This run uses the ASAP7 PDK with modified .lib files. The gates' delay, capacitance and power values were changed, so the results differ from those of the original ASAP7. The other PDK files (.lef, .gds, wire RC) are unchanged.

--- src/rtl/router_pkg.sv ---
// Shared router definitions: framer FSM states, default header bytes and sizes.
package router_pkg;

  localparam int UWIDTH_DEF  = 8;
  localparam int MAX_LEN_DEF = 16;

  localparam logic [7:0] TS1_DEF = 8'd0;
  localparam logic [7:0] TS2_DEF = 8'd1;
  localparam logic [7:0] TS3_DEF = 8'd2;

  typedef enum logic [2:0] {
    IDLE,
    LOAD,
    HEADER,
    LEN,
    PAYLOAD,
    PARITY
  } framer_state_t;

  // Address width for an n-entry buffer; never zero so a 1-entry buffer still has a port.
  function automatic int addr_w(input int n);
    return (n > 1) ? $clog2(n) : 1;
  endfunction

endpackage

--- src/rtl/payload_buf.sv ---
// Payload store: MAX_LEN x UWIDTH register file, synchronous write, combinational read.
module payload_buf
  import router_pkg::*;
#(
  parameter int UWIDTH  = UWIDTH_DEF,
  parameter int MAX_LEN = MAX_LEN_DEF,
  parameter int AW      = addr_w(MAX_LEN)
) (
  input  logic              clk_i,
  input  logic              we_i,
  input  logic [AW-1:0]     waddr_i,
  input  logic [UWIDTH-1:0] wdata_i,
  input  logic [AW-1:0]     raddr_i,
  output logic [UWIDTH-1:0] rdata_o
);

  logic [UWIDTH-1:0] mem_q [MAX_LEN];

  always_ff @(posedge clk_i) begin
    if (we_i) mem_q[waddr_i] <= wdata_i;
  end

  assign rdata_o = mem_q[raddr_i];

endmodule

--- src/rtl/packet_framer.sv ---
// Buffers one command's payload, then emits header, length, payload and optional
// XOR trailer as one contiguous packet. Trailer enabled by PACKET_FRAMER_PARITY_EN.
module packet_framer
  import router_pkg::*;
#(
  parameter int                UWIDTH  = UWIDTH_DEF,
  parameter int                MAX_LEN = MAX_LEN_DEF,
  parameter logic [UWIDTH-1:0] TS1     = UWIDTH'(TS1_DEF),
  parameter logic [UWIDTH-1:0] TS2     = UWIDTH'(TS2_DEF),
  parameter logic [UWIDTH-1:0] TS3     = UWIDTH'(TS3_DEF)
) (
  input  logic              clk1,
  input  logic              rst,
  input  logic              req_valid,
  input  logic [1:0]        req_dest,
  input  logic [UWIDTH-1:0] req_len,
  output logic              req_ready,
  output logic              req_err,
  input  logic              data_valid,
  input  logic [UWIDTH-1:0] data_in,
  output logic              data_ready,
  input  logic              stop_packet_send,
  output logic              packet_valid_i,
  output logic [UWIDTH-1:0] packet_in,
  output logic [15:0]       pkt_count
);

  localparam int                AW        = addr_w(MAX_LEN);
  localparam logic [UWIDTH-1:0] ONE       = UWIDTH'(1);
  localparam logic [UWIDTH-1:0] MAX_LEN_U = UWIDTH'(MAX_LEN);

  framer_state_t     state_q;
  logic [1:0]        dest_q;
  logic [UWIDTH-1:0] len_q;
  logic [UWIDTH-1:0] cnt_q;
  logic              req_ready_q;
  logic              data_ready_q;
  logic              req_err_q;
  logic              pkt_valid_q;
  logic [UWIDTH-1:0] pkt_data_q;
  logic [15:0]       pkt_count_q;
`ifdef PACKET_FRAMER_PARITY_EN
  logic [UWIDTH-1:0] par_q;
`endif

  logic              cmd_legal_d;
  logic              byte_acc_d;
  logic [UWIDTH-1:0] rd_data_d;

  function automatic logic [UWIDTH-1:0] ts_sel(input logic [1:0] d);
    case (d)
      2'd1:    return TS1;
      2'd2:    return TS2;
      default: return TS3;
    endcase
  endfunction

  assign cmd_legal_d = (req_dest != 2'd0) && (req_len != '0) && (req_len <= MAX_LEN_U);
  assign byte_acc_d  = data_valid && data_ready_q;

  payload_buf #(
    .UWIDTH  (UWIDTH),
    .MAX_LEN (MAX_LEN),
    .AW      (AW)
  ) u_buf (
    .clk_i   (clk1),
    .we_i    (byte_acc_d),
    .waddr_i (cnt_q[AW-1:0]),
    .wdata_i (data_in),
    .raddr_i (cnt_q[AW-1:0]),
    .rdata_o (rd_data_d)
  );

  // State names the byte last put on the wire; a stall only drops valid and holds,
  // so the cycle after the stall clears presents the following byte.
  always_ff @(posedge clk1 or negedge rst) begin
    if (!rst) begin
      state_q      <= IDLE;
      dest_q       <= 2'd0;
      len_q        <= '0;
      cnt_q        <= '0;
      req_ready_q  <= 1'b1;
      data_ready_q <= 1'b0;
      req_err_q    <= 1'b0;
      pkt_valid_q  <= 1'b0;
      pkt_data_q   <= '0;
      pkt_count_q  <= '0;
`ifdef PACKET_FRAMER_PARITY_EN
      par_q        <= '0;
`endif
    end else begin
      req_err_q <= 1'b0;
      case (state_q)
        IDLE: begin
          if (req_valid) begin
            if (cmd_legal_d) begin
              dest_q       <= req_dest;
              len_q        <= req_len;
              cnt_q        <= '0;
              req_ready_q  <= 1'b0;
              data_ready_q <= 1'b1;
              state_q      <= LOAD;
`ifdef PACKET_FRAMER_PARITY_EN
              par_q        <= ts_sel(req_dest) ^ req_len;
`endif
            end else begin
              req_err_q <= 1'b1;
            end
          end
        end
        LOAD: begin
          if (data_valid) begin
`ifdef PACKET_FRAMER_PARITY_EN
            par_q <= par_q ^ data_in;
`endif
            if (cnt_q == len_q - ONE) begin
              cnt_q        <= '0;
              data_ready_q <= 1'b0;
              pkt_valid_q  <= 1'b1;
              pkt_data_q   <= ts_sel(dest_q);
              state_q      <= HEADER;
            end else begin
              cnt_q <= cnt_q + ONE;
            end
          end
        end
        default: begin
          if (stop_packet_send) begin
            pkt_valid_q <= 1'b0;
          end else begin
            pkt_valid_q <= 1'b1;
            case (state_q)
              HEADER: begin
                pkt_data_q <= len_q;
                state_q    <= LEN;
              end
              LEN: begin
                pkt_data_q <= rd_data_d;
                cnt_q      <= cnt_q + ONE;
                state_q    <= PAYLOAD;
              end
              PAYLOAD: begin
                if (cnt_q == len_q) begin
`ifdef PACKET_FRAMER_PARITY_EN
                  pkt_data_q <= par_q;
                  state_q    <= PARITY;
`else
                  pkt_valid_q <= 1'b0;
                  req_ready_q <= 1'b1;
                  pkt_count_q <= pkt_count_q + 16'd1;
                  state_q     <= IDLE;
`endif
                end else begin
                  pkt_data_q <= rd_data_d;
                  cnt_q      <= cnt_q + ONE;
                end
              end
              default: begin
                pkt_valid_q <= 1'b0;
                req_ready_q <= 1'b1;
                pkt_count_q <= pkt_count_q + 16'd1;
                state_q     <= IDLE;
              end
            endcase
          end
        end
      endcase
    end
  end

  assign req_ready      = req_ready_q;
  assign data_ready     = data_ready_q;
  assign req_err        = req_err_q;
  assign packet_valid_i = pkt_valid_q;
  assign packet_in      = pkt_data_q;
  assign pkt_count      = pkt_count_q;

endmodule

--- config.mk ---
export PLATFORM = asap7
export DESIGN_NAME = packet_framer
export DESIGN_NICKNAME = d
export VERILOG_FILES = /design/src/rtl/router_pkg.sv /design/src/rtl/payload_buf.sv /design/src/rtl/packet_framer.sv
export SDC_FILE = /design/constraint.sdc
export NUM_CORES = 1
export LEC_CHECK = 0
export BC_NLDM_LIB_FILES = /design/modified/asap7sc7p5t_AO_RVT_FF_nldm_211120.lib /design/modified/asap7sc7p5t_INVBUF_RVT_FF_nldm_220122.lib /design/modified/asap7sc7p5t_OA_RVT_FF_nldm_211120.lib /design/modified/asap7sc7p5t_SIMPLE_RVT_FF_nldm_211120.lib /design/modified/asap7sc7p5t_SEQ_RVT_FF_nldm_220123.lib
export BUFFER_PORTS_ARGS = -buffer_cell BUFx3_ASAP7_75t_R
export CORE_MARGIN = 2
export CORE_UTILIZATION = 60
export CORNER = BC
export CTS_CLUSTER_DIAMETER = 50
export DETAILED_ROUTE_END_ITERATION = 8
export PLACE_DENSITY = 0.86
export SYNTH_ARGS = -nofsm -noshare
export SYNTH_HDL_FRONTEND = slang
export SYNTH_SLANG_ARGS = --single-unit
--- constraint.sdc ---
# times in ps, capacitances in fF
create_clock -name clk1 -period 790 [get_ports clk1]
set_input_delay 237 -clock clk1 [delete_from_list [all_inputs] [get_ports clk1]]
set_output_delay 237 -clock clk1 [all_outputs]
set_load 2 [all_outputs]
--- asap7_excerpts/config.mk ---
# Excerpt of asap7/config.mk
# A value set with ?= is a default, which the design's own settings replace.
export DONT_USE_CELLS          = *x1p*_ASAP7* *xp*_ASAP7*
export DONT_USE_CELLS          += SDF* ICG*
export MIN_ROUTING_LAYER       ?= M2
export MIN_CLK_ROUTING_LAYER   ?= M4
export MAX_ROUTING_LAYER       ?= M7
--- asap7_excerpts/tech.lef ---
# Excerpt of asap7/lef/asap7_tech_1x_201209.lef
LAYER M2
  TYPE ROUTING ;
  DIRECTION HORIZONTAL ;
  WIDTH 0.018 ;
  PITCH 0.045 0.036 ;
END M2
LAYER M3
  TYPE ROUTING ;
  DIRECTION VERTICAL ;
  PITCH 0.036 ;
  WIDTH 0.018 ;
END M3
LAYER M4
  TYPE ROUTING ;
  DIRECTION HORIZONTAL ;
  PITCH 0.048 ;
  WIDTH 0.024 ;
END M4
LAYER M5
  TYPE ROUTING ;
  DIRECTION VERTICAL ;
  PITCH 0.048 ;
  WIDTH 0.024 ;
END M5
LAYER M6
  TYPE ROUTING ;
  DIRECTION HORIZONTAL ;
  PITCH 0.064 ;
  WIDTH 0.032 ;
END M6
LAYER M7
  TYPE ROUTING ;
  DIRECTION VERTICAL ;
  PITCH 0.064 ;
  WIDTH 0.032 ;
  TYPE ROUTING ;
  DIRECTION VERTICAL ;
END M7
# Excerpt of asap7/lef/asap7sc7p5t_28_R_1x_220121a.lef
SITE asap7sc7p5t
  CLASS CORE ;
  SIZE 0.054 BY 0.270 ;
END asap7sc7p5t
--- asap7_excerpts/setRC.tcl ---
# Excerpt of asap7/setRC.tcl
# Resistance in kohm and capacitance in fF, per um of wire. Final timing uses extracted values instead.
set_layer_rc -layer M2 -resistance 4.62311E-02 -capacitance 1.84542E-01
set_layer_rc -layer M3 -resistance 3.63251E-02 -capacitance 1.53955E-01
set_layer_rc -layer M4 -resistance 2.03083E-02 -capacitance 1.89434E-01
set_layer_rc -layer M5 -resistance 1.93005E-02 -capacitance 1.71593E-01
set_layer_rc -layer M6 -resistance 1.18619E-02 -capacitance 1.76146E-01
set_layer_rc -layer M7 -resistance 1.25311E-02 -capacitance 1.47030E-01
set_wire_rc -signal -resistance 3.23151E-02 -capacitance 1.73323E-01
set_wire_rc -clock -resistance 5.13971E-02 -capacitance 1.44549E-01
--- asap7_excerpts/modified/cells.lib ---
/* modified .lib: these are not the original PDK's values */
/* An excerpt, not the whole library; the values are the modified ones that the flow read. Cells:
   for some kinds of gate, the type with the most total area after synthesis of run 1. Some cells of
   the worst setup path after synthesis of run 1 are included. Delay tables are given for some arcs
   of that path, cut to the rows and columns near its slews and loads. Where several tables fit an
   arc's edges, the slowest sets its delay; tables that set no delay on this path are left out.
   Further tables are examples, with their first few index points only. All files have the units and
   conditions of the first. Other cells, attributes and tables are omitted. */
/* /design/modified/asap7sc7p5t_AO_RVT_FF_nldm_211120.lib (modified) */
library (asap7sc7p5t_AO_RVT_FF_nldm_211120) {
  delay_model : table_lookup;
  capacitive_load_unit (1,ff);
  leakage_power_unit : "1pW";
  time_unit : "1ps";
  voltage_unit : "1V";
  nom_voltage : 0.77;
  lu_table_template (delay_template_7x7_x1) {
    variable_1 : input_net_transition;
    variable_2 : total_output_net_capacitance;
  }
  power_lut_template (power_template_7x7_x1) {
    variable_1 : input_transition_time;
    variable_2 : total_output_net_capacitance;
  }
  cell (AO21x1_ASAP7_75t_R) {
    area : 0.08748;
    leakage_power () {
      value : 52.4897;
    }
    pin (Y) {
      direction : output;
      function : "(A1 * A2) + (B)";
      timing () {
        related_pin : "A2";
        timing_sense : positive_unate;
        timing_type : combinational;
        cell_rise (delay_template_7x7_x1) {
          index_1 ("20, 40");
          index_2 ("0.72, 1.44, 2.88");
          values ( \
            "21.6829, 24.8419, 30.4175", \
            "25.3541, 28.495, 34.1537" \
          );
        }
      }
      internal_power () {
        related_pin : "B";
        when : "(!A1 * !A2)";
        rise_power (power_template_7x7_x1) {
          index_1 ("5, 10, 20");
          index_2 ("0.72, 1.44");
          values ( \
            "0.142002, 0.148682", \
            "0.135183, 0.140681", \
            "0.131191, 0.136174" \
          );
        }
      }
    }
    pin (A1) {
      direction : input;
      capacitance : 0.657208;
    }
    pin (A2) {
      direction : input;
      capacitance : 0.672223;
    }
    pin (B) {
      direction : input;
      capacitance : 0.672531;
    }
  }
}
/* /design/modified/asap7sc7p5t_INVBUF_RVT_FF_nldm_220122.lib (modified) */
library (asap7sc7p5t_INVBUF_RVT_FF_nldm_211120) {
  lu_table_template (delay_template_7x7_x1) {
    variable_1 : input_net_transition;
    variable_2 : total_output_net_capacitance;
  }
  cell (BUFx2_ASAP7_75t_R) {
    area : 0.0729;
    leakage_power () {
      value : 45.2289;
    }
    pin (Y) {
      direction : output;
      function : "A";
      timing () {
        related_pin : "A";
        timing_sense : positive_unate;
        timing_type : combinational;
        cell_rise (delay_template_7x7_x1) {
          index_1 ("5, 10, 20, 40");
          index_2 ("5.76, 11.52, 23.04");
          values ( \
            "24.0586, 33.7586, 52.8272", \
            "25.9819, 35.6801, 54.7435", \
            "29.3668, 39.0636, 58.1405", \
            "34.1134, 43.9027, 62.988" \
          );
        }
      }
    }
    pin (A) {
      direction : input;
      capacitance : 0.502027;
    }
  }
  cell (INVx1_ASAP7_75t_R) {
    area : 0.04374;
    leakage_power () {
      value : 18.9174;
    }
    pin (Y) {
      direction : output;
      function : "!A";
      timing () {
        related_pin : "A";
        timing_sense : negative_unate;
        timing_type : combinational;
        cell_rise (delay_template_7x7_x1) {
          index_1 ("20, 40");
          index_2 ("0.72, 1.44, 2.88");
          values ( \
            "10.5105, 13.9811, 19.4499", \
            "14.0149, 18.6173, 25.9432" \
          );
        }
      }
    }
    pin (A) {
      direction : input;
      capacitance : 0.834134;
    }
  }
}
/* /design/modified/asap7sc7p5t_OA_RVT_FF_nldm_211120.lib (modified) */
library (asap7sc7p5t_OA_RVT_FF_nldm_211120) {
  lu_table_template (delay_template_7x7_x1) {
    variable_1 : input_net_transition;
    variable_2 : total_output_net_capacitance;
  }
  power_lut_template (power_template_7x7_x1) {
    variable_1 : input_transition_time;
    variable_2 : total_output_net_capacitance;
  }
  cell (OA21x2_ASAP7_75t_R) {
    area : 0.10206;
    leakage_power () {
      value : 55.6447;
    }
    pin (Y) {
      direction : output;
      function : "(A1 * B) + (A2 * B)";
      timing () {
        related_pin : "A1";
        timing_sense : positive_unate;
        timing_type : combinational;
        cell_rise (delay_template_7x7_x1) {
          index_1 ("5, 10, 20");
          index_2 ("1.44, 2.88, 5.76");
          values ( \
            "17.0425, 19.8, 24.5232", \
            "18.635, 21.3931, 26.1127", \
            "21.6881, 24.4178, 29.1278" \
          );
        }
      }
      internal_power () {
        related_pin : "B";
        when : "(!A1 * A2)";
        rise_power (power_template_7x7_x1) {
          index_1 ("5, 10, 20");
          index_2 ("1.44, 2.88, 5.76");
          values ( \
            "0.190146, 0.198946, 0.208751", \
            "0.184979, 0.193195, 0.203522", \
            "0.180814, 0.186693, 0.190315" \
          );
        }
      }
    }
    pin (A1) {
      direction : input;
      capacitance : 0.624541;
    }
    pin (A2) {
      direction : input;
      capacitance : 0.654975;
    }
    pin (B) {
      direction : input;
      capacitance : 0.642684;
    }
  }
}
/* /design/modified/asap7sc7p5t_SIMPLE_RVT_FF_nldm_211120.lib (modified) */
library (asap7sc7p5t_SIMPLE_RVT_FF_nldm_250407) {
  lu_table_template (delay_template_7x7) {
    variable_1 : input_net_transition;
    variable_2 : total_output_net_capacitance;
  }
  cell (AND3x1_ASAP7_75t_R) {
    area : 0.08748;
    cell_leakage_power : 61.2582;
    leakage_power () {
      value : 61.2582;
    }
    pin (Y) {
      direction : output;
      function : "(A * B * C)";
      timing () {
        related_pin : "B";
        timing_sense : positive_unate;
        timing_type : combinational;
        cell_rise (delay_template_7x7) {
          index_1 ("10, 20");
          index_2 ("0.72, 1.44, 2.88");
          values ( \
            "13.8205, 15.8462, 19.3197", \
            "15.2719, 17.3087, 20.7893" \
          );
        }
      }
    }
    pin (A) {
      direction : input;
      capacitance : 0.56839;
    }
    pin (B) {
      direction : input;
      capacitance : 0.532829;
    }
    pin (C) {
      direction : input;
      capacitance : 0.561513;
    }
  }
  cell (NAND2x1_ASAP7_75t_R) {
    area : 0.08748;
    cell_leakage_power : 60.6089;
    leakage_power () {
      value : 60.6089;
    }
    pin (Y) {
      direction : output;
      function : "(!A) + (!B)";
      timing () {
        related_pin : "A";
        timing_sense : negative_unate;
        timing_type : combinational;
        cell_rise (delay_template_7x7) {
          index_1 ("5, 10");
          index_2 ("0.72, 1.44");
          values ( \
            "5.66111, 7.12276", \
            "6.85761, 8.32799" \
          );
        }
      }
    }
    pin (A) {
      direction : input;
      capacitance : 1.06819;
    }
    pin (B) {
      direction : input;
      capacitance : 1.06974;
    }
  }
  cell (NOR2x1_ASAP7_75t_R) {
    area : 0.08748;
    cell_leakage_power : 30.7348;
    leakage_power () {
      value : 30.7348;
    }
    pin (Y) {
      direction : output;
      function : "(!A * !B)";
      timing () {
        related_pin : "A";
        timing_sense : negative_unate;
        timing_type : combinational;
        cell_rise (delay_template_7x7) {
          index_1 ("5, 10, 20");
          index_2 ("0.72, 1.44, 2.88");
          values ( \
            "7.48223, 9.5654, 13.6398", \
            "8.8262, 10.9759, 15.0707", \
            "10.5577, 13.1207, 17.6706" \
          );
        }
      }
    }
    pin (A) {
      direction : input;
      capacitance : 1.1766;
    }
    pin (B) {
      direction : input;
      capacitance : 1.19253;
    }
  }
  cell (OR3x1_ASAP7_75t_R) {
    area : 0.08748;
    cell_leakage_power : 38.5876;
    leakage_power () {
      value : 38.5876;
    }
    pin (Y) {
      direction : output;
      function : "(A) + (B) + (C)";
    }
    pin (A) {
      direction : input;
      capacitance : 0.68638;
    }
    pin (B) {
      direction : input;
      capacitance : 0.643846;
    }
    pin (C) {
      direction : input;
      capacitance : 0.678581;
    }
  }
  cell (OR4x1_ASAP7_75t_R) {
    area : 0.10206;
    pin (Y) {
      direction : output;
      function : "(A) + (B) + (C) + (D)";
      timing () {
        related_pin : "D";
        timing_sense : positive_unate;
        timing_type : combinational;
        cell_fall (delay_template_7x7) {
          index_1 ("5, 10, 20");
          index_2 ("0.72, 1.44");
          values ( \
            "19.3628, 21.5499", \
            "19.967, 22.1525", \
            "21.1117, 23.3032" \
          );
        }
      }
    }
    pin (A) {
      direction : input;
      capacitance : 0.689777;
    }
    pin (B) {
      direction : input;
      capacitance : 0.644327;
    }
    pin (C) {
      direction : input;
      capacitance : 0.642951;
    }
    pin (D) {
      direction : input;
      capacitance : 0.661965;
    }
  }
  cell (OR5x1_ASAP7_75t_R) {
    area : 0.11664;
    pin (Y) {
      direction : output;
      function : "(A) + (B) + (C) + (D) + (E)";
      timing () {
        related_pin : "D";
        timing_sense : positive_unate;
        timing_type : combinational;
        cell_fall (delay_template_7x7) {
          index_1 ("5, 10, 20");
          index_2 ("2.88, 5.76, 11.52");
          values ( \
            "29.9039, 36.3594, 47.5553", \
            "30.6046, 37.0673, 48.2529", \
            "31.8588, 38.3228, 49.514" \
          );
        }
      }
    }
    pin (A) {
      direction : input;
      capacitance : 0.595707;
    }
    pin (B) {
      direction : input;
      capacitance : 0.548602;
    }
    pin (C) {
      direction : input;
      capacitance : 0.546498;
    }
    pin (D) {
      direction : input;
      capacitance : 0.546924;
    }
    pin (E) {
      direction : input;
      capacitance : 0.589731;
    }
  }
  cell (TIEHIx1_ASAP7_75t_R) {
    area : 0.04374;
    cell_leakage_power : 0.397829;
    leakage_power () {
      value : 0.397829;
    }
    pin (H) {
      direction : output;
      function : "1";
    }
  }
  cell (XNOR2x2_ASAP7_75t_R) {
    area : 0.16038;
    cell_leakage_power : 112.686;
    leakage_power () {
      value : 112.686;
    }
    pin (Y) {
      direction : output;
      function : "(A * B) + (!A * !B)";
      timing () {
        related_pin : "B";
        timing_sense : positive_unate;
        timing_type : combinational;
        when : "A";
        cell_fall (delay_template_7x7) {
          index_1 ("5, 10");
          index_2 ("1.44, 2.88, 5.76");
          values ( \
            "22.2667, 25.3588, 30.4549", \
            "23.5507, 26.6396, 31.741" \
          );
        }
      }
    }
    pin (A) {
      direction : input;
      capacitance : 0.974016;
    }
    pin (B) {
      direction : input;
      capacitance : 0.912906;
    }
  }
}
/* /design/modified/asap7sc7p5t_SEQ_RVT_FF_nldm_220123.lib (modified) */
library (asap7sc7p5t_SEQ_RVT_FF_nldm_220123) {
  lu_table_template (delay_template_7x7) {
    variable_1 : input_net_transition;
    variable_2 : total_output_net_capacitance;
  }
  power_lut_template (passive_power_template_7x1) {
    variable_1 : input_transition_time;
  }
  cell (DFFHQNx1_ASAP7_75t_R) {
    area : 0.2916;
    leakage_power () {
      value : 106.996;
    }
    pin (QN) {
      direction : output;
      function : "IQN";
      timing () {
        related_pin : "CLK";
        timing_sense : non_unate;
        timing_type : rising_edge;
        cell_rise (delay_template_7x7) {
          index_1 ("5, 10, 20");
          index_2 ("0.72, 1.44, 2.88");
          values ( \
            "28.3541, 31.1524, 35.7276", \
            "29.6754, 32.4402, 37.0206", \
            "31.829, 34.629, 39.2034" \
          );
        }
      }
    }
    pin (CLK) {
      direction : input;
      capacitance : 0.595091;
      internal_power () {
        when : "(!D * !QN)";
        fall_power (passive_power_template_7x1) {
          index_1 ("5, 10");
          values ( \
            "0.934321, 0.926779" \
          );
        }
      }
    }
    pin (D) {
      direction : input;
      capacitance : 0.708339;
    }
    ff (IQN,IQNN) {
      clocked_on : "CLK";
      next_state : "!D";
    }
  }
}
# results with the modified .lib
Cells and area after synthesis of run 1, for the excerpt's cell types:

Cells by type
* DFFHQNx1: number 128, total area 37.325 sq um
* AO21x1: number 136, total area 11.897 sq um
* OA21x2: number 94, total area 9.594 sq um
* NAND2x1: number 106, total area 9.273 sq um
* NOR2x1: number 69, total area 6.036 sq um
* BUFx2: number 72, total area 5.249 sq um
* INVx1: number 101, total area 4.418 sq um
* XNOR2x2: number 20, total area 3.208 sq um
* AND3x1: number 30, total area 2.624 sq um
* OR3x1: number 30, total area 2.624 sq um
* OR4x1: number 9, total area 0.919 sq um
* OR5x1: number 2, total area 0.233 sq um
* TIEHIx1: number 1, total area 0.044 sq um
* types not in the excerpt (24): number 211, total area 38.579 sq um
* all cells: number 1009, total area 132.022 sq um

Worst setup path after synthesis of run 1, arc by arc:

No wires, ideal clock.

* path kind: input -> register
* arrival at the input port: 237.0 ps

Arc by arc
* OR4x1: arc D to Y, edge in and out fall to fall, input transition 0.0 ps, fanout 1, load capacitance 0.83 fF, arc delay 19.1 ps, output arrival 256.1 ps
* XNOR2x2: arc B to Y, edge in and out fall to fall, input transition 8.0 ps, fanout 1, load capacitance 0.55 fF, arc delay 21.1 ps, output arrival 277.2 ps
* OR5x1: arc D to Y, edge in and out fall to fall, input transition 7.6 ps, fanout 5, load capacitance 4.70 fF, arc delay 34.4 ps, output arrival 311.6 ps
* INVx1: arc A to Y, edge in and out fall to rise, input transition 23.8 ps, fanout 2, load capacitance 0.97 fF, arc delay 12.5 ps, output arrival 324.0 ps
* AND3x1: arc B to Y, edge in and out rise to rise, input transition 14.9 ps, fanout 1, load capacitance 0.50 fF, arc delay 13.9 ps, output arrival 337.9 ps
* BUFx2: arc A to Y, edge in and out rise to rise, input transition 6.3 ps, fanout 8, load capacitance 8.85 fF, arc delay 29.8 ps, output arrival 367.7 ps
* BUFx2: arc A to Y, edge in and out rise to rise, input transition 36.3 ps, fanout 10, load capacitance 8.28 fF, arc delay 37.5 ps, output arrival 405.2 ps
* AO21x1: arc A2 to Y, edge in and out rise to rise, input transition 34.8 ps, fanout 1, load capacitance 0.71 fF, arc delay 24.4 ps, output arrival 429.6 ps

* data arrival time: 429.6 ps
* data required time: 777.3 ps
* path slack: 347.8 ps

# results with the modified .lib
==> reports/results.ini, run 1 <==
[drt]
viasPerCell=7.542
vias=8809
drt-initial-drc-count=285
antenna_left=0
drt_wl_total_microns=2450
wl_per_cell_microns=2.098
first_pass_iters=4
drc=0

[synth]
synth_top_area_share_pct=28.27
synth.area.top_cells=DFFHQNx1, DFFASRHQNx1, AO21x1
avgSynthCellArea_sq_um=0.1308
synth_top_area_cell=DFFHQNx1
ys_warn_count=1
ys_seq_area_share_pct=42.34
ys_types=37
synth-seq-cells=177
syn-cell-area_sq_um=132.0
synth_cells=1009

[die]
initial_core_util_pct=61.42
ios=51
rows=54
core-area_sq_um=214.9
fp.dieArea_sq_um=354.7
die_x_microns=18.83
die_y_microns=18.83

[cts]
cts_made_buffers=17
clk_latency_ps=80
cts.hold.buffers_added=0
clk_pin_slew_ps=19
cts_root_buffer=BUFx4
cts_setup_buffers=0
cts.sinks=177
htreeDepth=4
cts_resized=0
cts_max_path_buffers=2
cts_tree=built

[setup_path]
path_cells=INVx1 -> OA21x2 -> AO221x1 -> AND4x1 -> AO21x1 -> AOI21x1 -> OA21x2
critical_path.endpoint_type=register
cp_top_family=compound AO/OA/AOI/OAI gates
critical_path_buf_inv_count=1
path_max_fanout=39
required_ps=854
arrival_ps=559
max_stage_delay_ps=131
worst_path_most_repeated_cell=OA21x2
critPathKind=reg2reg
critPathLaunchType=register
slowest_stage=INVx1

[finish]
final_net_count=1070
antenna_cells=0
syn_to_final_growth_pct=7.984
seq_area_sq_um=55.90
final_common_cell=AO21x1
multi_input_area_sq_um=65.45
layout_common_cells=AO21x1, DFFHQNx1, NAND2x1
drive_gt1_share_pct=28.77
design_area_sq_um=142.6
nFillCells=1062

[placed_design]
port_buffers=50
gp_congestion=0.5686
place_hpwl_microns=1679
placed_area_sq_um=135.6

[flow_run]
cap_violations=0

[timing]
maxSlewViolCount=0
holdWs_ps=35.23
finClkSkew_ps=6.147
min_period_over_period_pct=62.64
period_minus_slack_ps=494.8
fin_tns_setup_ps=0
max_slew.worst_pin.slew_ps=215.1
max_clock_freq_mhz=2021
slew_headroom_pct=32.80
hold_viol_final=0
rsz0062_at_grt=no
setup-violations-final=0

[power_and_ir_drop]
p_leak_nw=54.09
ir_worst_vdd_mv=4.743
p_per_area_nw_per_um2=14200

[hold_path]
hold_class=reg2reg

[global_routing]
grt_pass1_wl_microns=3865
grt_pass1_vias=7807
grt-ovfl-total=0
grtUsageTotal_pct=8.136
grt_max_degree=63

[outcome]
status=finished, final reports clean

## cell families after synthesis
logic type	Yosys count	share of synthesized area, %
AOI/OAI and AO/OA	337	26.95
and+or+nand+nor	284	19.18
buffers and inverters	182	8.051
DFF	177	42.34
xor gates and xnor gates	28	3.446
other	1	0.03313
## metrics by stage
step / setup WS (ps) / util [%] / power, mW / instances
finish: 295.2 / 66.33 / 2.025 / 1168
global route: 278.8 / 66.33 / 2.075 / 1168
CTS: 300.2 / 66.33 / 2.021 / 1168
detailed placement: 307.4 / 63.09 / 1.692 / 1136
global placement: 311.9 / 63.09 / 1.683 / 1136
floorplan: 347.8 / - / 1.604 / 1057
## Yosys cell counts
cell type and number:
OA21x2 94, AND3x1 30, OR5x1 2, AO222x2 1
AO221x1 6, OA22x2 1, NOR2x1 69, XNOR2x1 4
OR2x2 8, DFFASRHQNx1 49, AO31x2 1, AO211x2 9
NAND3x1 1, AND4x1 3, AOI211x1 2, AOI21x1 3
OA211x2 59, XOR2x2 4, OAI22x1 1, AND4x2 2
DFFHQNx1 128, INVx1 101, AOI22x1 1, OR3x1 30
BUFx6f 3, NOR2x2 1, BUFx2 72, TIEHIx1 1
XNOR2x2 20, NAND2x1 106, OAI21x1 22, OR4x1 9
AO21x1 136, AND5x1 2, BUFx3 6, AO32x1 1
AND2x2 21
## worst reg2reg max path: cells and delay by family, from the launching register on
kind            cells  stage delay, ps
flops               1             102
buf+inv             1             135
compound gates      5             235
simple gates        1              10
## flip-flops by register name, indices dropped and copies added (netlist names)
signal and flops:
packet_in 8, u_buf.mem_q 128, dest_q 2, req_ready 1, packet_valid_i 1, req_err 1, state_q 3, pkt_count 16
data_ready 1, cnt_q 8, len_q 8
## report_power, final
| group | total [mW] | internal [mW] | switching [mW] |
|---|---|---|---|
| registers | 0.833 | 0.705 | 0.128 |
| logic | 0.851 | 0.466 | 0.384 |
| clock network | 0.341 | 0.174 | 0.167 |
## per-layer routing
metal | up-vias | routed length [microns] | track usage, %
M7 | - | 0 | 0
M6 | 0 | 0 | 0
M5 | 0 | 37 | 1.687
M4 | 39 | 237 | 2.139
M3 | 482 | 1252 | 16.91
M2 | 4884 | 921 | 18.65
M1 | 3404 | - | -
## final timing paths
kind                                       start                   endpoint  slack [ps]  cells after the start
max                         cnt_q[0]$_DFFE_PN0P_   packet_in[0]$_DFFE_PN0P_         295                      7
min                        req_ready$_DFFE_PN1P_      req_ready$_DFFE_PN1P_          35                      1
max reg2reg                 cnt_q[0]$_DFFE_PN0P_   packet_in[0]$_DFFE_PN0P_         295                      7
min reg2reg                req_ready$_DFFE_PN1P_      req_ready$_DFFE_PN1P_          35                      1
max in group asynchronous                    rst      req_ready$_DFFE_PN1P_         538                      1
min in group asynchronous                    rst  pkt_count[15]$_DFFE_PN0P_         188                      1
## layout make-up
type | count | share of cell area [%]
clock buffers | 19 | 2.690
well taps | 108 | 2.209
inverters | 101 | 3.099
multi-input cells | 649 | 45.91
tie cells | 49 | 1.503
flip-flops and latches | 177 | 39.21
clock inverters | 13 | 2.189
repair buffers | 52 | 3.191
Power figures use the tool's default switching activity.
==> run 2: changes to the inputs <==
--- a/config.mk
+++ b/config.mk
@@ -8,11 +8,11 @@
 export BC_NLDM_LIB_FILES = /design/modified/asap7sc7p5t_AO_RVT_FF_nldm_211120.lib /design/modified/asap7sc7p5t_INVBUF_RVT_FF_nldm_220122.lib /design/modified/asap7sc7p5t_OA_RVT_FF_nldm_211120.lib /design/modified/asap7sc7p5t_SIMPLE_RVT_FF_nldm_211120.lib /design/modified/asap7sc7p5t_SEQ_RVT_FF_nldm_220123.lib
 export BUFFER_PORTS_ARGS = -buffer_cell BUFx3_ASAP7_75t_R
 export CORE_MARGIN = 2
-export CORE_UTILIZATION = 60
+export CORE_UTILIZATION = 56
 export CORNER = BC
 export CTS_CLUSTER_DIAMETER = 50
 export DETAILED_ROUTE_END_ITERATION = 8
-export PLACE_DENSITY = 0.86
+export PLACE_DENSITY = 0.85
 export SYNTH_ARGS = -nofsm -noshare
 export SYNTH_HDL_FRONTEND = slang
 export SYNTH_SLANG_ARGS = --single-unit
==> constraint.sdc (replaced) <==
# times in ps, capacitances in fF
create_clock -name clk1 -period 400 [get_ports clk1]
set_input_delay 120 -clock clk1 [delete_from_list [all_inputs] [get_ports clk1]]
set_output_delay 120 -clock clk1 [all_outputs]
set_load 2 [all_outputs]
# results with the modified .lib
==> run 2 against run 1 <==
Register-to-register slack worse by 230 ps; fmax up 49%; critical path depth unchanged; first-iteration DRC count down 15%; clock skew down 0.63 ps; die area up 5.6%; clock-buffer cell count unchanged; utilization down 4.9 points; global-route usage down 0.10 points; sequential cell count unchanged; setup slack worse by 230 ps; critical path type unchanged; critical endpoint is now packet_in[5]$_DFFE_PN0P_.
==> reports/results.ini, run 2 (same netlist as run 1, synthesis figures left out) <==
[finish]
antenna_cells=0  ; unchanged
final_common_cell=AO21x1
largest_register_ff_count=128  ; unchanged
layout_common_cells=AO21x1, DFFHQNx1, NAND2x1
drive_gt1_share_pct=29.21  ; +0.44 points
design_area_sq_um=141.9  ; -0.44%
syn_to_final_growth_pct=7.509
largest_register=u_buf.mem_q
final_core_util_pct=61.43  ; -4.9 points
final_net_count=1078  ; +0.75%

[setup_path]
path_max_fanout=9  ; -77%
r2r_cells=7  ; unchanged
critPathLaunchType=register
arrival_ps=397  ; -162 ps
critical_path.endpoint_type=register
critPathKind=reg2reg
required_ps=465  ; -390 ps
reg2reg_from=len_q[1]$_DFFE_PN0P_
r2r-end=packet_in[5]$_DFFE_PN0P_
rrSetupSlack_ps=67  ; -228 ps

[power_and_ir_drop]
ir_worst_vdd_mv=8.863  ; +87%
p_leak_nw=54.34  ; +0.47%
p_per_area_nw_per_um2=27960  ; +97%
intPower_mw=2.644  ; +96%
p_sw_mw=1.324  ; +95%
pwr-share-clk_pct=15.8  ; -1.0 points
seqPwrFrac_pct=40.6  ; -0.5 points
netSwitchingFraction_pct=33.36  ; -0.17 points
p_comb_share_pct=43.6  ; +1.6 points

[placed_design]
gp_congestion=0.5962  ; +4.9%
placed_area_sq_um=136.5  ; +0.69%
port_buffers=50  ; unchanged
place_hpwl_microns=1712  ; +1.9%

[cts]
cts.hold.buffers_added=0  ; unchanged
cts.sinks=177  ; unchanged
clk_pin_slew_ps=18  ; about the same
cts_root_buffer=BUFx4
cts_tree=built
cts_setup_buffers=0  ; unchanged
cts_max_path_buffers=2  ; unchanged
cts_made_buffers=17  ; unchanged
cts_resized=0  ; unchanged
htreeDepth=4  ; unchanged
clk_latency_ps=79  ; about the same

[flow_run]
cap_violations=0  ; unchanged

[drt]
viasPerCell=7.483  ; -0.78%
drc=0  ; unchanged
antenna_left=0  ; unchanged
drt_wl_total_microns=2508  ; +2.4%
wl_m3_microns=1237  ; -1.2%
vias=8830  ; +0.24%
m2Wirelength_microns=946  ; +2.7%
wl_m4_microns=283  ; +19%
drt-initial-drc-count=243  ; -15%
first_pass_iters=4  ; unchanged
wl_per_cell_microns=2.125  ; +1.3%

[die]
initial_core_util_pct=57.14  ; -4.3 points
die_x_microns=19.35  ; +2.8%
die_y_microns=19.35  ; +2.8%
ios=51  ; unchanged
rows=56  ; +3.7%
core-area_sq_um=231.1  ; +7.5%
fp.dieArea_sq_um=374.6  ; +5.6%

[timing]
period_minus_slack_ps=332.6  ; -162.2 ps
fin_tns_setup_ps=0  ; unchanged
max_slew.worst_pin.slew_ps=161.3  ; -53.72 ps
setup-violations-final=0  ; unchanged
hold_viol_final=0  ; unchanged
holdWs_ps=34.54  ; -0.6846 ps
slew_headroom_pct=49.59  ; +17 points
rsz0062_at_grt=no
max_clock_freq_mhz=3006  ; +49%
maxSlewViolCount=0  ; unchanged
min_period_over_period_pct=83.16  ; +21 points
finClkSkew_ps=5.519  ; -0.6282 ps

[global_routing]
grt_pass1_vias=7686  ; -1.5%
grtUsageTotal_pct=8.032  ; -0.10 points
grt_max_degree=67  ; +6.3%
grt_pass1_wl_microns=3916  ; +1.3%
grt-ovfl-total=0  ; unchanged

[hold_path]
whs_path_depth=1  ; unchanged
worstHoldEndpoint=req_ready$_DFFE_PN1P_
min_from=req_ready$_DFFE_PN1P_
hold_class=reg2reg

[outcome]
status=finished, final reports clean

## run 2: changes by cell type in the layout (fill, tap and decap cells not counted), sizes merged
cell,before,now
INV,106,112
CKINVDC,8,2
BUF,71,79
## run 2: worst max-delay path by stage
stage                    startpoint                       end  slack [ps]  cells after the start
3_5_place_dp             req_len[1]      cnt_q[7]$_DFFE_PN0P_          63                      8
2_1_floorplan            req_len[1]     dest_q[0]$_DFFE_PN0P_          75                      8
6_report       len_q[1]$_DFFE_PN0P_  packet_in[5]$_DFFE_PN0P_          67                      7
4_1_cts        cnt_q[0]$_DFFE_PN0P_  packet_in[4]$_DFFE_PN0P_          70                      7
5_1_grt        len_q[1]$_DFFE_PN0P_  packet_in[6]$_DFFE_PN0P_          56                      7
3_3_place_gp             req_len[1]      cnt_q[7]$_DFFE_PN0P_          65                      8
## run 2: metrics by stage
step	power, mW	worst slack [ps]	std cells
2_1_floorplan	3.169	74.76	1057
3_3_place_gp	3.340	64.71	1148
3_5_place_dp	3.354	62.98	1148
4_1_cts	3.959	70.46	1180
5_1_grt	4.065	56.30	1180
6_report	3.968	67.38	1180
## run 2: worst max-delay path: stages (launching register included)
cell,delay [ps]
DFFASRHQNx1,57
XNOR2x1,30
AND4x2,25
AOI211x1,50
AOI21x1,46
NOR2x2,32
AOI21x1,48
OA21x2,29
## run 2: power by group through the flow
stage / registers (mW) / clock network, mW / logic [mW]
global placement: 1.64 / 0 / 1.70
detailed placement: 1.64 / 0 / 1.71
global route: 1.62 / 0.649 / 1.79
finish: 1.61 / 0.628 / 1.73
floorplan: 1.59 / 0 / 1.58
CTS: 1.61 / 0.629 / 1.72
## run 2: metal layers
layer | global-route usage (%) | share of wire (%)
M2 | 18.79 | 38
M3 | 16.47 | 49
M4 | 2.292 | 11
M5 | 1.384 | 1.6
M6 | 0 | 0
M7 | 0 | 0
## run 2: area by class of cell
class	instances	area (sq um)
tap	112	3.266
clock buffer	19	3.776
clock inverter	13	1.618
fill	1116	89.13
inverter	101	4.418
tie	49	2.143
multi-input combinational	649	65.45
sequential	177	55.90
timing repair buffer	60	5.365
==> run 3: changes to the inputs <==
--- a/config.mk
+++ b/config.mk
@@ -8,11 +8,11 @@
 export BC_NLDM_LIB_FILES = /design/modified/asap7sc7p5t_AO_RVT_FF_nldm_211120.lib /design/modified/asap7sc7p5t_INVBUF_RVT_FF_nldm_220122.lib /design/modified/asap7sc7p5t_OA_RVT_FF_nldm_211120.lib /design/modified/asap7sc7p5t_SIMPLE_RVT_FF_nldm_211120.lib /design/modified/asap7sc7p5t_SEQ_RVT_FF_nldm_220123.lib
 export BUFFER_PORTS_ARGS = -buffer_cell BUFx3_ASAP7_75t_R
 export CORE_MARGIN = 2
-export CORE_UTILIZATION = 56
+export CORE_UTILIZATION = 60
 export CORNER = BC
 export CTS_CLUSTER_DIAMETER = 50
 export DETAILED_ROUTE_END_ITERATION = 8
-export PLACE_DENSITY = 0.85
+export PLACE_DENSITY = 0.86
 export SYNTH_ARGS = -nofsm -noshare
 export SYNTH_HDL_FRONTEND = slang
 export SYNTH_SLANG_ARGS = --single-unit
==> constraint.sdc (replaced) <==
# times in ps, capacitances in fF
create_clock -name clk1 -period 330 [get_ports clk1]
set_input_delay 99 -clock clk1 [delete_from_list [all_inputs] [get_ports clk1]]
set_output_delay 99 -clock clk1 [all_outputs]
set_load 2 [all_outputs]
# results with the modified .lib
==> run 3 against run 2 <==
The flow now finishes with violations (max-slew violations, negative setup slack); combinational power rose by 27%; die area is 5.3% lower; fmax shrank 23%; final area is 1.1% higher; final cell count grew 0.51%; clock power is 20% higher; setup slack got worse by 170 ps; via count is 1.5% higher; critical path depth unchanged; sequential share of layout area decreased by 0.43 points; wire length rose by 1.6%; critical endpoint is now packet_in[1]$_DFFE_PN0P_.
==> reports/results.ini, run 3 (same netlist as run 1, synthesis figures left out) <==
[finish]
fin_cells=1186  ; +0.51%
nFillCells=1062  ; -4.8%
final_net_count=1089  ; +1.0%
design_area_sq_um=143.5  ; +1.1%
final_common_cell=AO21x1
syn_to_final_growth_pct=8.691
largest_register_ff_count=128  ; unchanged
seq_area_sq_um=55.90  ; unchanged
layout_common_cells=AO21x1, DFFHQNx1, NAND2x1
antenna_cells=0  ; unchanged
drive_gt1_share_pct=30.06  ; +0.84 points
largest_register=u_buf.mem_q
multi_input_area_sq_um=65.45  ; unchanged

[timing]
max_clock_freq_mhz=2311  ; -23%
finClkSkew_ps=6.086  ; +0.5673 ps
layout_setup_ws_ps=-102.7  ; -170.1 ps
slew_headroom_pct=-35.40  ; -85 points
maxSlewViolCount=72  ; +72
rsz0062_at_grt=no
hold_viol_final=0  ; unchanged
min_period_over_period_pct=131.1  ; +48 points
max_slew.worst_pin.slew_ps=433.3  ; +272.0 ps
setup-violations-final=85  ; +85
period_minus_slack_ps=432.7  ; +100.1 ps

[hold_path]
min_from=req_valid
whs_path_depth=2  ; +1
worstHoldEndpoint=req_err$_DFF_PN0_
hold_class=in2reg

[drt]
drt-initial-drc-count=324  ; +33%
viasPerCell=7.557  ; +0.99%
drc=0  ; unchanged
wl_m3_microns=1268  ; +2.5%
first_pass_iters=4  ; unchanged
vias=8963  ; +1.5%
wl_per_cell_microns=2.148  ; +1.1%
wl_m4_microns=284  ; +0.35%
m2Wirelength_microns=955  ; +0.95%
antenna_left=0  ; unchanged
drt_wl_total_microns=2548  ; +1.6%

[power_and_ir_drop]
p_leak_nw=55.18  ; +1.5%
ir_worst_vdd_mv=9.285  ; +4.8%
p_total_mw=4.894  ; +23%
p_per_area_nw_per_um2=34100  ; +22%

[global_routing]
grt_pass1_vias=7899  ; +2.8%
grt_pass1_wl_microns=4028  ; +2.9%
grt_max_degree=129  ; +93%
grtUsageTotal_pct=8.448  ; +0.42 points
grt-ovfl-total=0  ; unchanged

[outcome]
status=complete, but fails checks
violations=max-slew violations, negative setup slack

[setup_path]
reg2reg_from=cnt_q[1]$_DFFE_PN0P_
critPathLaunchType=register
critical_path.endpoint_type=register
critPathKind=reg2reg
rrSetupSlack_ps=-103  ; -170 ps
path_max_fanout=128  ; +119
r2r-end=packet_in[1]$_DFFE_PN0P_
r2r_cells=7  ; unchanged
crit_start=cnt_q[1]$_DFFE_PN0P_
required_ps=404  ; -61 ps
arrival_ps=506  ; +109 ps

[cts]
cts.sinks=177  ; unchanged
htreeDepth=4  ; unchanged
clk_latency_ps=80  ; about the same
clk_pin_slew_ps=17  ; about the same
cts_tree=built
cts_root_buffer=BUFx4
cts_made_buffers=17  ; unchanged
cts_max_path_buffers=2  ; unchanged

[flow_run]
cap_violations=0  ; unchanged

[die]
rows=54  ; -3.6%
die_y_microns=18.83  ; -2.7%
fp.dieArea_sq_um=354.7  ; -5.3%
core-area_sq_um=214.9  ; -7.0%
initial_core_util_pct=61.42  ; +4.3 points
ios=51  ; unchanged
die_x_microns=18.83  ; -2.7%

[placed_design]
placed_area_sq_um=137.3  ; +0.56%
dp.cells=1150  ; +0.17%
place_hpwl_microns=1696  ; -0.89%
port_buffers=50  ; unchanged
gp_congestion=0.6095  ; +2.2%

run 3: area by class of cell:
class | instances | area share (%)
multi-input cells | 649 | 45.61
flip-flops and latches | 177 | 38.96
repair buffers | 71 | 4.735
inverters | 101 | 3.089
clock buffers | 17 | 2.347
well taps | 108 | 2.195
clock inverters | 14 | 1.575
tie cells | 49 | 1.494
run 3: worst max-delay path, stage by stage (launching register included):
cell and delay [ps]:
DFFASRHQNx1 46, BUFx24 36, OA211x2 76, AO21x1 25, AO21x1 23, AO21x1 23, AO222x2 42, OA21x2 20
run 3: how the worst max path moves through the flow:
stage,to,slack (ps),cells past startpoint
final,packet_in[1]$_DFFE_PN0P_,-103,7
after detailed placement,packet_in[0]$_DFFE_PN0P_,0.5,7
after global placement,packet_in[2]$_DFFE_PN0P_,7,7
after global routing,packet_in[1]$_DFFE_PN0P_,6,7
after floorplan,dest_q[0]$_DFFE_PN0P_,26,8
after CTS,packet_in[7]$_DFFE_PN0P_,1,8
run 3: per-layer routing:
metal / part of all wire (%) / global-route usage, %
M2: 37 / 20.28
M7: 0 / 0
M6: 0 / 0
M5: 1.5 / 1.399
M3: 50 / 17.11
M4: 11 / 2.149
run 3: timing repair:
action | in CTS | in global routing
setup buffers | 2 | 3
endpoints found under the hold margin | 0 | 0
hold buffers | 0 | 0
gates resized for setup | 0 | 1
endpoints found under the setup margin | 8 | 8
pin swaps | 0 | 2
run 3: through the flow:
| stage | utilization [%] | setup TNS (ps) | hold WS, ps | worst slack [ps] |
|---|---|---|---|---|
| floorplan | - | 0 | 33.30 | 25.76 |
| global placement | 63.88 | 0 | 34.39 | 6.804 |
| detailed placement | 63.88 | 0 | 35.11 | 0.5187 |
| CTS | 66.61 | 0 | 32.60 | 1.269 |
| global route | 66.76 | 0 | 30.21 | 6.218 |
| finish | 66.76 | -6021 | 34.05 | -102.7 |
run 3: report_power, final:
group	total (mW)	internal (mW)	leakage, nW	switching, mW
Combinational	2.20	1.20	35.5	1.00
Sequential	1.94	1.69	17.3	0.251
Clock	0.751	0.366	2.35	0.385
